**src/rtl/alu_mc.sv**
```systemverilog
// Multi-cycle execute-stage ALU with valid/ready handshakes and a registered result.
// Define ALU_MUL_EN to build the iterative shift-add multiplier; otherwise MUL is an illegal op.
module alu_mc #(
  parameter int XLEN = 32,
  parameter int SHW  = $clog2(XLEN)
) (
  input  logic            clk,
  input  logic            rst,
  input  logic            flush,
  input  logic            in_valid,
  output logic            in_ready,
  input  logic [XLEN-1:0] A,
  input  logic [XLEN-1:0] B,
  input  logic [3:0]      alu_ctrl,
  output logic            out_valid,
  input  logic            out_ready,
  output logic [XLEN-1:0] result,
  output logic            zero,
  output logic            err,
  output logic [1:0]      dbg_state
);

  // Handshake: a transfer happens on a rising edge where valid & ready are both
  // high; valid never waits on ready, and a producer holds its data until taken.

  localparam logic [3:0] OP_ADD  = 4'b0000;
  localparam logic [3:0] OP_SUB  = 4'b0001;
  localparam logic [3:0] OP_AND  = 4'b0010;
  localparam logic [3:0] OP_SLT  = 4'b0011;
  localparam logic [3:0] OP_OR   = 4'b0100;
  localparam logic [3:0] OP_SLTU = 4'b0101;
  localparam logic [3:0] OP_MUL  = 4'b0110;
  localparam logic [3:0] OP_XOR  = 4'b1000;
  localparam logic [3:0] OP_SRL  = 4'b1001;
  localparam logic [3:0] OP_SLL  = 4'b1010;
  localparam logic [3:0] OP_SRA  = 4'b1011;

  typedef enum logic [1:0] {
    IDLE = 2'd0,
    BUSY = 2'd1,
    DONE = 2'd2
  } state_t;

  state_t          state;
  logic [XLEN-1:0] op_res;
  logic            op_legal;
  logic            accept;

`ifdef ALU_MUL_EN
  logic            op_is_mul;
  logic [XLEN-1:0] mul_a;
  logic [XLEN-1:0] mul_b;
  logic [XLEN-1:0] acc;
  logic [XLEN-1:0] acc_next;
  logic [SHW-1:0]  cnt;

  // One multiplier bit per cycle: mul_a walks left while mul_b walks right.
  assign acc_next = acc + (mul_b[0] ? mul_a : '0);
`endif

  assign in_ready  = (state == IDLE) || ((state == DONE) && out_ready);
  assign accept    = in_valid && in_ready;
  assign dbg_state = state;

  // Single-cycle datapath; illegal ops fall through with a zero result.
  always_comb begin
    op_res   = '0;
    op_legal = 1'b1;
`ifdef ALU_MUL_EN
    op_is_mul = 1'b0;
`endif
    case (alu_ctrl)
      OP_ADD:  op_res = A + B;
      OP_SUB:  op_res = A - B;
      OP_AND:  op_res = A & B;
      OP_OR:   op_res = A | B;
      OP_XOR:  op_res = A ^ B;
      OP_SRL:  op_res = A >> B[SHW-1:0];
      OP_SLL:  op_res = A << B[SHW-1:0];
      OP_SRA:  op_res = $unsigned($signed(A) >>> B[SHW-1:0]);
      OP_SLT:  op_res = {{(XLEN-1){1'b0}}, ($signed(A) < $signed(B))};
      OP_SLTU: op_res = {{(XLEN-1){1'b0}}, (A < B)};
      OP_MUL: begin
`ifdef ALU_MUL_EN
        op_is_mul = 1'b1;
`else
        op_legal  = 1'b0;
`endif
      end
      default: op_legal = 1'b0;
    endcase
  end

  always_ff @(posedge clk) begin
    if (rst || flush) begin
      state     <= IDLE;
      out_valid <= 1'b0;
      result    <= '0;
      zero      <= 1'b0;
      err       <= 1'b0;
`ifdef ALU_MUL_EN
      cnt       <= '0;
      acc       <= '0;
      mul_a     <= '0;
      mul_b     <= '0;
`endif
    end else begin
      case (state)
        IDLE, DONE: begin
          if (accept) begin
`ifdef ALU_MUL_EN
            if (op_is_mul) begin
              state     <= BUSY;
              out_valid <= 1'b0;
              mul_a     <= A;
              mul_b     <= B;
              acc       <= '0;
              cnt       <= '0;
            end else
`endif
            begin
              state     <= DONE;
              out_valid <= 1'b1;
              result    <= op_res;
              zero      <= (op_res == '0);
              err       <= ~op_legal;
            end
          end else if ((state == DONE) && out_ready) begin
            state     <= IDLE;
            out_valid <= 1'b0;
          end
        end
        BUSY: begin
`ifdef ALU_MUL_EN
          acc   <= acc_next;
          mul_a <= mul_a << 1;
          mul_b <= mul_b >> 1;
          cnt   <= cnt + 1'b1;
          if (cnt == SHW'(XLEN - 1)) begin
            state     <= DONE;
            out_valid <= 1'b1;
            result    <= acc_next;
            zero      <= (acc_next == '0);
            err       <= 1'b0;
            cnt       <= '0;
          end
`else
          state <= IDLE;
`endif
        end
        default: state <= IDLE;
      endcase
    end
  end

endmodule

```
**config.mk**
```make
export PLATFORM = ihp-sg13g2
export DESIGN_NAME = alu_mc
export DESIGN_NICKNAME = d
export VERILOG_FILES = /design/src/rtl/alu_mc.sv
export SDC_FILE = /design/constraint.sdc
export NUM_CORES = 1
export LEC_CHECK = 0
export ABC_CLOCK_PERIOD_IN_PS = 4950
export BUFFER_PORTS_ARGS = -buffer_cell sg13g2_buf_2
export CAP_MARGIN = 10
export CORE_MARGIN = 22
export CORE_UTILIZATION = 65
export DETAILED_ROUTE_END_ITERATION = 7
export PLACE_DENSITY = 0.86
export SETUP_SLACK_MARGIN = 0.05
export SLEW_MARGIN = 20
export SYNTH_ARGS = -nofsm -noshare
export SYNTH_HDL_FRONTEND = slang
export SYNTH_SLANG_ARGS = --single-unit
```
**constraint.sdc**
```tcl
create_clock -name clk -period 4.95 [get_ports clk]
set_input_delay 0.99 -clock clk [delete_from_list [all_inputs] [get_ports clk]]
set_output_delay 0.99 -clock clk [all_outputs]
set_load 0.05 [all_outputs]
```
== Word level (Yosys, flattened, before mapping) ==
Cells that the tools add are included.
W data, S select, Z words.

* $add $sub $neg: 2
* Magnitude comparators: 2
* Eq/ne operators: 9
* Shifts and indexed selects: 3
* Mux-type cells: 6
* Bitwise gates (word level): 5
* Reductions and logical operators: 13

{| class="wikitable"
|+ Operators by type and width
! operator !! number
|-
| $pmux W32 S10 || 1
|-
| $lt A32 B32 Y1 || 2
|-
| $add A32 B32 Y32 || 1
|-
| $and A32 B32 Y32 || 1
|-
| $logic_not A32 Y1 || 1
|-
| $or A32 B32 Y32 || 1
|-
| $shl A32 B5 Y32 || 1
|-
| $shr A32 B5 Y32 || 1
|-
| $sshr A32 B5 Y32 || 1
|-
| $sub A32 B32 Y32 || 1
|-
| $xor A32 B32 Y32 || 1
|-
| $eq A4 B4 Y1 const B || 4
|-
| $reduce_or A10 Y1 || 1
|-
| $eq A4 B2 Y1 const B || 2
|-
| $eq A4 B3 Y1 const B || 2
|-
| $eq A4 B1 Y1 const B || 1
|-
| $logic_not A4 Y1 || 1
|-
| $mux W2 || 2
|-
| $reduce_and A2 Y1 || 2
|-
| $reduce_or A2 Y1 || 2
|-
| $mux W1 || 3
|-
| $logic_and A1 B1 Y1 || 2
|-
| $logic_not A2 Y1 || 1
|-
| $logic_or A1 B1 Y1 || 2
|-
| 2 further kinds || 3
|}

* Register bits: 36
* Input port bits: 73

== Depth between registers and ports, before layout ==
Gate-level depths: netlist of run 1.

* Depth after elaboration: 5
* Gate-level depth with buffers: 21

== Worst setup path after synthesis of run 1 ==
OpenSTA, ideal clock, no wires.

* Path kind: input-to-reg
* From: input port B[0]
* To: register zero
* Setup time: 127 ps
* Data arrival time: 3408 ps
* Data required time: 4823 ps
* Slack: 1414 ps
* Stages on the path: 18
* Buffers on the path: 4
* Cell sequence: buf_8 > buf_16 > buf_2 > buf_1 > mux4_1 > mux2_1 > mux2_1 > a221oi_1 > inv_1 > a221oi_1 > nand4_1 > nor4_1 > nand4_1 > nor4_1 > nand4_1 > nor4_1 > nand3_1 > o21ai_1

* Cells in the longest elaborated chain, start to end: 3
* Elaborated cells between the ends (all ways): 12

{| class="wikitable"
|+ Ends and longest elaborated chain
! item !! line !! RTL
|-
| start: declaration || 13 || <nowiki>input logic [XLEN-1:0] B,</nowiki>
|-
| $sub A32 B32 Y32 (tied with other cells) || 74 || <nowiki>OP_SUB: op_res = A - B;</nowiki>
|-
| $pmux W32 S10 * || 72 || <nowiki>case (alu_ctrl)</nowiki>
|-
| $logic_not A32 Y1 * || 125 || <nowiki>zero <= (op_res == '0);</nowiki>
|-
| end signal: assignment || 125 ||
|-
| end: declaration || 18 || <nowiki>output logic zero,</nowiki>
|}

Mark *: on every way between the ends. The rest lies on a longest branch, timed or not.
A chain may end at the register's enable or synchronous reset.

== Worst setup path after layout of run 1 ==
* From: input port A[4]
* To: register zero

* Cells in the longest elaborated chain, start to end: 3
* Elaborated cells between the ends (all ways): 12

{| class="wikitable"
|+ Ends and longest elaborated chain
! item !! line !! RTL
|-
| start: declaration || 12 || <nowiki>input logic [XLEN-1:0] A,</nowiki>
|-
| $sub A32 B32 Y32 (tied with other cells) || 74 ||
|-
| $pmux W32 S10 * || 72 ||
|-
| $logic_not A32 Y1 * || 125 ||
|}

Marked as above.

==> out/summary.txt, run 1 <==
ys flop type: dfrbpq_1
min cycle time layout: 4.308 ns
chip height: 215.2 um
Cells after Synth: 1,668
# Taps: 0
Data required, critical path: 4.99 ns
vias per std cell: 7.705
Worst-path clk slew: 0.02 ns
Pins Over Slew Limit: 0
pin count of the biggest net entering global routing: 9
setup total negative slack: 0 ns
core area: 29,070 um^2
H-tree levels: 3
die area: 46,290 um^2
flop2flop setup slack: 2.59 ns
final hold violations: 0
post-synthesis simple-gate area fraction: 30.84%
worst r2r src: out_valid
register area share after synthesis: 9.005%
gr ovfl total: 0
DR iter-0 viols: 1,524
Setup crit end kind: flop
unrepaired setup endpoints after global routing: no
max_slew headroom: 76.39%
cts hold-fix bufs: 0
Worst Hold Class: flop to flop
setup violators final: 0
period utilization: 87.03%
worst slack, placed: 0.6774 ns
Placer Congestion: 0.7553
Hold Startpoint: zero
placed insts: 1,737
XOR/XNOR Fraction of Synth Area: 3.888%
Via Count: 13.49k
multiplexer area fraction after synthesis: 19.32%
DP HPWL: 48.29 mm
antenna cell count: 0
Pre-Repair DR Iteration Count: 5
switching power: 0.0005392 W
Worst-Skew Late Latency: 0.17 ns
internal power: 0.0008146 W
WL final: 57.41 mm
row cnt: 45
max cap viols: 0
commonest non-fill, non-tap cell in the layout: nor2_1
Final Non-Filler Cells: 1,751
largest family of logic cells by synthesized area: simple AND/OR/NAND/NOR gates
setup bufs post-CTS: 0
Synth Area per Inst: 11.42 um^2
Worst VDD drop: 2.017 mV
io pins: 111
CTS tree: done
Hold Slack: 0.3027 ns
post-DR wirelength/cell: 32.79 um
Port-buffer cells: 109
CP Class: input port to flop
status: complete, no violations
critical path launch point type: input port
first-pass GRT wire length: 85.02 mm
CP startpoint: A[4]
worst-case clock buffer depth: 2
Area Overhead vs Synth: 3.706%
Total GRT Usage: 16.01%
number of global-route vias before repair: 12.25k
Compound-Gate Fraction of Synth Area: 24.38%
Util after Layout: 67.94%
drt drc: 0
worst-margin pin slew: 0.5921 ns
Die W: 215.2 um
cts bufs inserted: 9
Distinct cells, synth: 37
ratio of cells with drive above 1 in the final layout: 7.310%
PwrDens: 68.59 nW/um^2
sequential power share: 29.4%
layout net count: 1,821
clk sink count: 35
max-fanout violation count: 0
Yosys reg bits: 35
initial antenna violation count: 0
logic gate share of total power: 54.4%
PostCTS Resize Cnt: 0
starting density of the core: 65.51%
CP arrival: 4.34 ns
Clock Tree Root: buf_8
Clk pwr share: 16.1%
critical-path maximum fanout: 8
setup ws final: 0.6418 ns
P_leak: 668.9 nW
Yosys warning count: 1
sw frac: 39.81%
clock skew: 0.002891 ns
Fmax: 232.1 MHz
synthesized area: 19,040 um^2
Routed Antenna Nets: 0
most frequent cells in the layout: nor2_1 (180), buf_1 (175), o21ai_1 (171)
==> power by group through the flow <==
| stage | Combinational (W) | Sequential, W | Clock [W] |
|---|---|---|---|
| 2_1_floorplan | 0.000528 | 0.000416 | 0 |
| 3_3_place_gp | 0.000692 | 0.000401 | 0 |
| 3_5_place_dp | 0.000706 | 0.000402 | 0 |
| 4_1_cts | 0.000709 | 0.000398 | 0.000221 |
| 5_1_grt | 0.000780 | 0.000399 | 0.000234 |
| 6_report | 0.000738 | 0.000398 | 0.000219 |
==> per-stage QoR <==
stage | area (um^2) | power [W]
2_1_floorplan | 19290 | 0.0009444
4_1_cts | 19750 | 0.001328
3_3_place_gp | 19510 | 0.001093
5_1_grt | 19750 | 0.001413
6_report | 19750 | 0.001355
3_5_place_dp | 19510 | 0.001108
==> synthesized netlist by cell type (54+ instances only) <==
cell | n | area (um^2)
a21oi_1 | 149 | 1352
a221oi_1 | 61 | 885.4
buf_1 | 198 | 1437
inv_1 | 59 | 321.1
mux2_1 | 81 | 1470
mux4_1 | 58 | 2210
nand2_1 | 137 | 994.3
nand2b_1 | 54 | 489.9
nand3_1 | 65 | 589.7
nor2_1 | 180 | 1306
nor3_1 | 57 | 517.1
o21ai_1 | 171 | 1551
==> logic make-up (layout without fill, tap and decap cells) <==
logic type / count (synthesis) / after routing
AO/OA/AOI/OAI: 453 / 453
XOR/XNOR: 51 / 51
buffers and inverters: 310 / 359
flip-flops: 35 / 35
multiplexers: 139 / 139
other: 2 / 36
AND/OR/NAND/NOR: 678 / 678
==> metal layers <==
metal,global-route usage [%],routed length (um),up-vias
Metal1,-,-,6074
Metal2,37.84,23520,6102
Metal3,25.02,24910,1227
Metal4,2.711,8232,88
Metal5,0.2210,749,-
==> worst max-delay path: stages <==
cell and delay [ns]:
buf_2 0.08, buf_1 0.14, a221oi_1 0.29, o21ai_1 0.23
a21o_1 0.19, a221oi_1 0.49, o21ai_1 0.38, a21oi_1 0.20
o21ai_1 0.15, xor2_1 0.13, a221oi_1 0.28, and4_1 0.23
nand4_1 0.12, nor4_1 0.18, nand3_1 0.14, o21ai_1 0.12
==> sequential cells by signal, summed over array words and instances, names as in the netlist <==
name,cells
result,32
zero,1
out_valid,1
err,1
==> layout make-up <==
type	instances	area [um^2]
clock buffers	9	212.3
clock inverters	5	27.22
fillers	1583	9319
inverters	59	321.1
multi-input cells	1321	14930
flip-flops and latches	35	1715
tie cells	36	261.3
repair buffers	286	2277
==> worst paths after layout <==
| path | to | cells past startpoint |
|---|---|---|
| max reg2reg | zero | 11 |
| min | zero | 2 |
| max | zero | 16 |
| min reg2reg | zero | 2 |
(Power assumes the default switching activity.)
==> run 2: changes to the inputs <==
--- a/config.mk
+++ b/config.mk
@@ -5,14 +5,14 @@
 export SDC_FILE = /design/constraint.sdc
 export NUM_CORES = 1
 export LEC_CHECK = 0
+export ABC_AREA = 1
 export ABC_CLOCK_PERIOD_IN_PS = 4950
 export BUFFER_PORTS_ARGS = -buffer_cell sg13g2_buf_2
 export CAP_MARGIN = 10
 export CORE_MARGIN = 22
 export CORE_UTILIZATION = 65
 export DETAILED_ROUTE_END_ITERATION = 7
-export PLACE_DENSITY = 0.86
-export SETUP_SLACK_MARGIN = 0.05
+export PLACE_DENSITY = 0.87
 export SLEW_MARGIN = 20
 export SYNTH_ARGS = -nofsm -noshare
 export SYNTH_HDL_FRONTEND = slang
==> out/summary.txt, run 2 <==
CP startpoint: B[0]
pin count of the biggest net entering global routing: 9 (unchanged)
largest register by flop count: result
status: complete, no violations
cts bufs inserted: 9 (unchanged)
placed insts: 1,771 (+2.0%)
min cycle time layout: 4.320 ns (+0.01210 ns)
starting density of the core: 65.39% (-0.12 points)
layout net count: 1,855 (+1.9%)
Synth Area per Inst: 9.716 um^2 (-15%)
worst-margin pin slew: 0.4196 ns (-0.1725 ns)
clock skew: 0.002968 ns (+0.00007658 ns)
P_leak: 521.1 nW (-22%)
Die W: 199.7 um (-7.2%)
ys flop type: dfrbpq_1
worst r2r src: out_valid
Clock Tree Root: buf_8
number of flip-flops in the largest register: 32 (unchanged)
CP dominant cell by count: nand2_1
slowest stage cell, crit path: buf_1
R2R cell count: 35 (+24)
initial antenna violation count: 0 (unchanged)
critical-path maximum fanout: 8 (unchanged)
Total GRT Usage: 15.18% (-0.83 points)
Fillers: 1,362 (-14%)
Area Overhead vs Synth: 7.184%
max_slew headroom: 83.27% (+6.9 points)
max cap viols: 0 (unchanged)
setup total negative slack: 0 ns (unchanged)
ranking of synthesized cells by instance count: nand2_1 (304), nor2_1 (205), a21oi_1 (184), inv_1 (172), o21ai_1 (157)
synthesized area: 15,760 um^2 (-17%)
stages on the worst setup path: 40 (+24)
Largest stage delay, worst path: 0.22 ns (-0.27 ns)
Port-buffer cells: 109 (unchanged)
cell taking the most area after synthesis: nand2_1
R2R Path End: zero
crit path capture: zero
critical path launch point type: input port
Largest delay share family, worst path: simple AND/OR/NAND/NOR gates
worst-case clock buffer depth: 2 (unchanged)
H-tree levels: 3 (unchanged)
row cnt: 41 (-8.9%)
Data required, critical path: 4.99 ns (about the same)
Yosys reg bits: 35 (unchanged)
Util after Layout: 70.08% (+2.1 points)
Synth area leaders: nand2_1 (14%), dfrbpq_1 (11%), a21oi_1 (11%), nor2_1 (9.4%), o21ai_1 (9.0%)
Setup crit end kind: flop
period utilization: 87.28% (+0.24 points)
max-fanout violation count: 0 (unchanged)
chip height: 199.7 um (-7.2%)
WL final: 46.32 mm (-19%)
flop2flop setup slack: 1.84 ns (-0.75 ns)
antenna cell count: 0 (unchanged)
Worst Hold Class: flop to flop
core area: 24,100 um^2 (-17%)
CTS tree: done
commonest non-fill, non-tap cell in the layout: nand2_1
cts hold-fix bufs: 0 (unchanged)
most frequent cells in the layout: nand2_1 (304), nor2_1 (205), a21oi_1 (184)
clk sink count: 35 (unchanged)
final hold violations: 0 (unchanged)
vias per std cell: 6.621 (-14%)
number of global-route vias before repair: 11.03k (-9.9%)
Hold Slack: 0.3244 ns (+0.02165 ns)
setup violators final: 0 (unchanged)
Worst VDD drop: 1.302 mV (-35%)
die area: 39,880 um^2 (-14%)
post-DR wirelength/cell: 25.95 um (-21%)
CP arrival: 4.36 ns (+0.02 ns)
setup bufs post-CTS: 0 (unchanged)
unrepaired setup endpoints after global routing: no
Placer Congestion: 0.6887 (-8.8%)
Pins Over Slew Limit: 0 (unchanged)
ratio of cells with drive above 1 in the final layout: 14.68% (+7.4 points)
Distinct cells, synth: 40 (+8.1%)
PostCTS Resize Cnt: 0 (unchanged)
register area share after synthesis: 10.88% (+1.9 points)
io pins: 111 (unchanged)
share of the synthesized area in the top cell type: 14.00% (+2.4 points)
CP Class: input port to flop
PwrDens: 68.12 nW/um^2 (-0.69%)
Routed Antenna Nets: 0 (unchanged)
DP HPWL: 40.11 mm (-17%)
Final Non-Filler Cells: 1,785 (+1.9%)
gr ovfl total: 0 (unchanged)
first-pass GRT wire length: 70.56 mm (-17%)
Worst-Skew Late Latency: 0.17 ns (about the same)
worst slack, placed: 0.5636 ns (-0.1138 ns)
Bufs and invs on worst path: 3 (+1)
Via Count: 11.82k (-12%)
drt drc: 0 (unchanged)
Fmax: 231.5 MHz (-0.28%)
Cells after Synth: 1,622 (-2.8%)
Pre-Repair DR Iteration Count: 5 (unchanged)
DR iter-0 viols: 1,287 (-16%)
setup ws final: 0.6297 ns (-0.01210 ns)
Yosys warning count: 1 (unchanged)
most common cell in the netlist: nand2_1
# Taps: 0 (unchanged)
Worst-path clk slew: 0.03 ns (about the same)
run 2: changes by cell type after synthesis, moves of 54 or more:
cell / previous run / this run
mux4_1: 58 / 0
mux2_1: 81 / 27
buf_1: 198 / 43
inv_1: 59 / 172
nand2_1: 137 / 304
nand2_2: 0 / 80
run 2: final cells by class:
cell class | count | area [um^2] | area share [%]
repair buffers | 214 | 1760 | 10.42
multi-input cells | 1300 | 11860 | 70.21
inverters | 186 | 1056 | 6.251
tie cells | 36 | 261.3 | 1.547
flip-flops and latches | 35 | 1715 | 10.15
clock inverters | 5 | 27.22 | 0.1611
clock buffers | 9 | 212.3 | 1.257
run 2: worst min-delay path by stage:
stage,start,endpoint,depth (start not counted)
6_report,result[10],result[10],2
5_1_grt,result[19],result[19],2
4_1_cts,result[10],result[10],2
3_5_place_dp,result[10],result[10],2
3_3_place_gp,result[10],result[10],2
2_1_floorplan,result[10],result[10],2
run 2: report_power, final:
group | switching (W) | internal [W]
Clock | 0.0000802 | 0.000136
Combinational | 0.000360 | 0.000172
Sequential | 0.00000409 | 0.000397
Total | 0.000445 | 0.000705
run 2: through the flow:
stage / total power [W] / area (um^2)
after detailed placement: 0.0009179 / 16650
final: 0.001151 / 16890
after floorplan: 0.0007847 / 16010
after global routing: 0.001207 / 16890
after CTS: 0.001135 / 16890
after global placement: 0.0009065 / 16650
run 2: cell families after synthesis:
kind of cell,count (synthesis),share of synthesized area (%)
AO/OA/AOI/OAI,416,25.85
XOR/XNOR,23,2.118
buffers and inverters,285,13.77
flip-flops,35,10.88
multiplexers,27,3.109
other,2,0.09211
AND/OR/NAND/NOR,834,44.18
run 2: per-layer routing:
metal / global-route usage (%) / routed length (um)
Metal2: 36.43 / 19230
Metal3: 22.84 / 19550
Metal4: 3.177 / 7040
Metal5: 0.2119 / 504
run 2: worst register-to-register path: cells and delay by family (launching register included):
family                 cells  stage delay, ns
AND/OR/NAND/NOR           31            2.41
AO/OA/AOI/OAI              3            0.24
flip-flops                 1            0.18
buffers and inverters      1            0.15
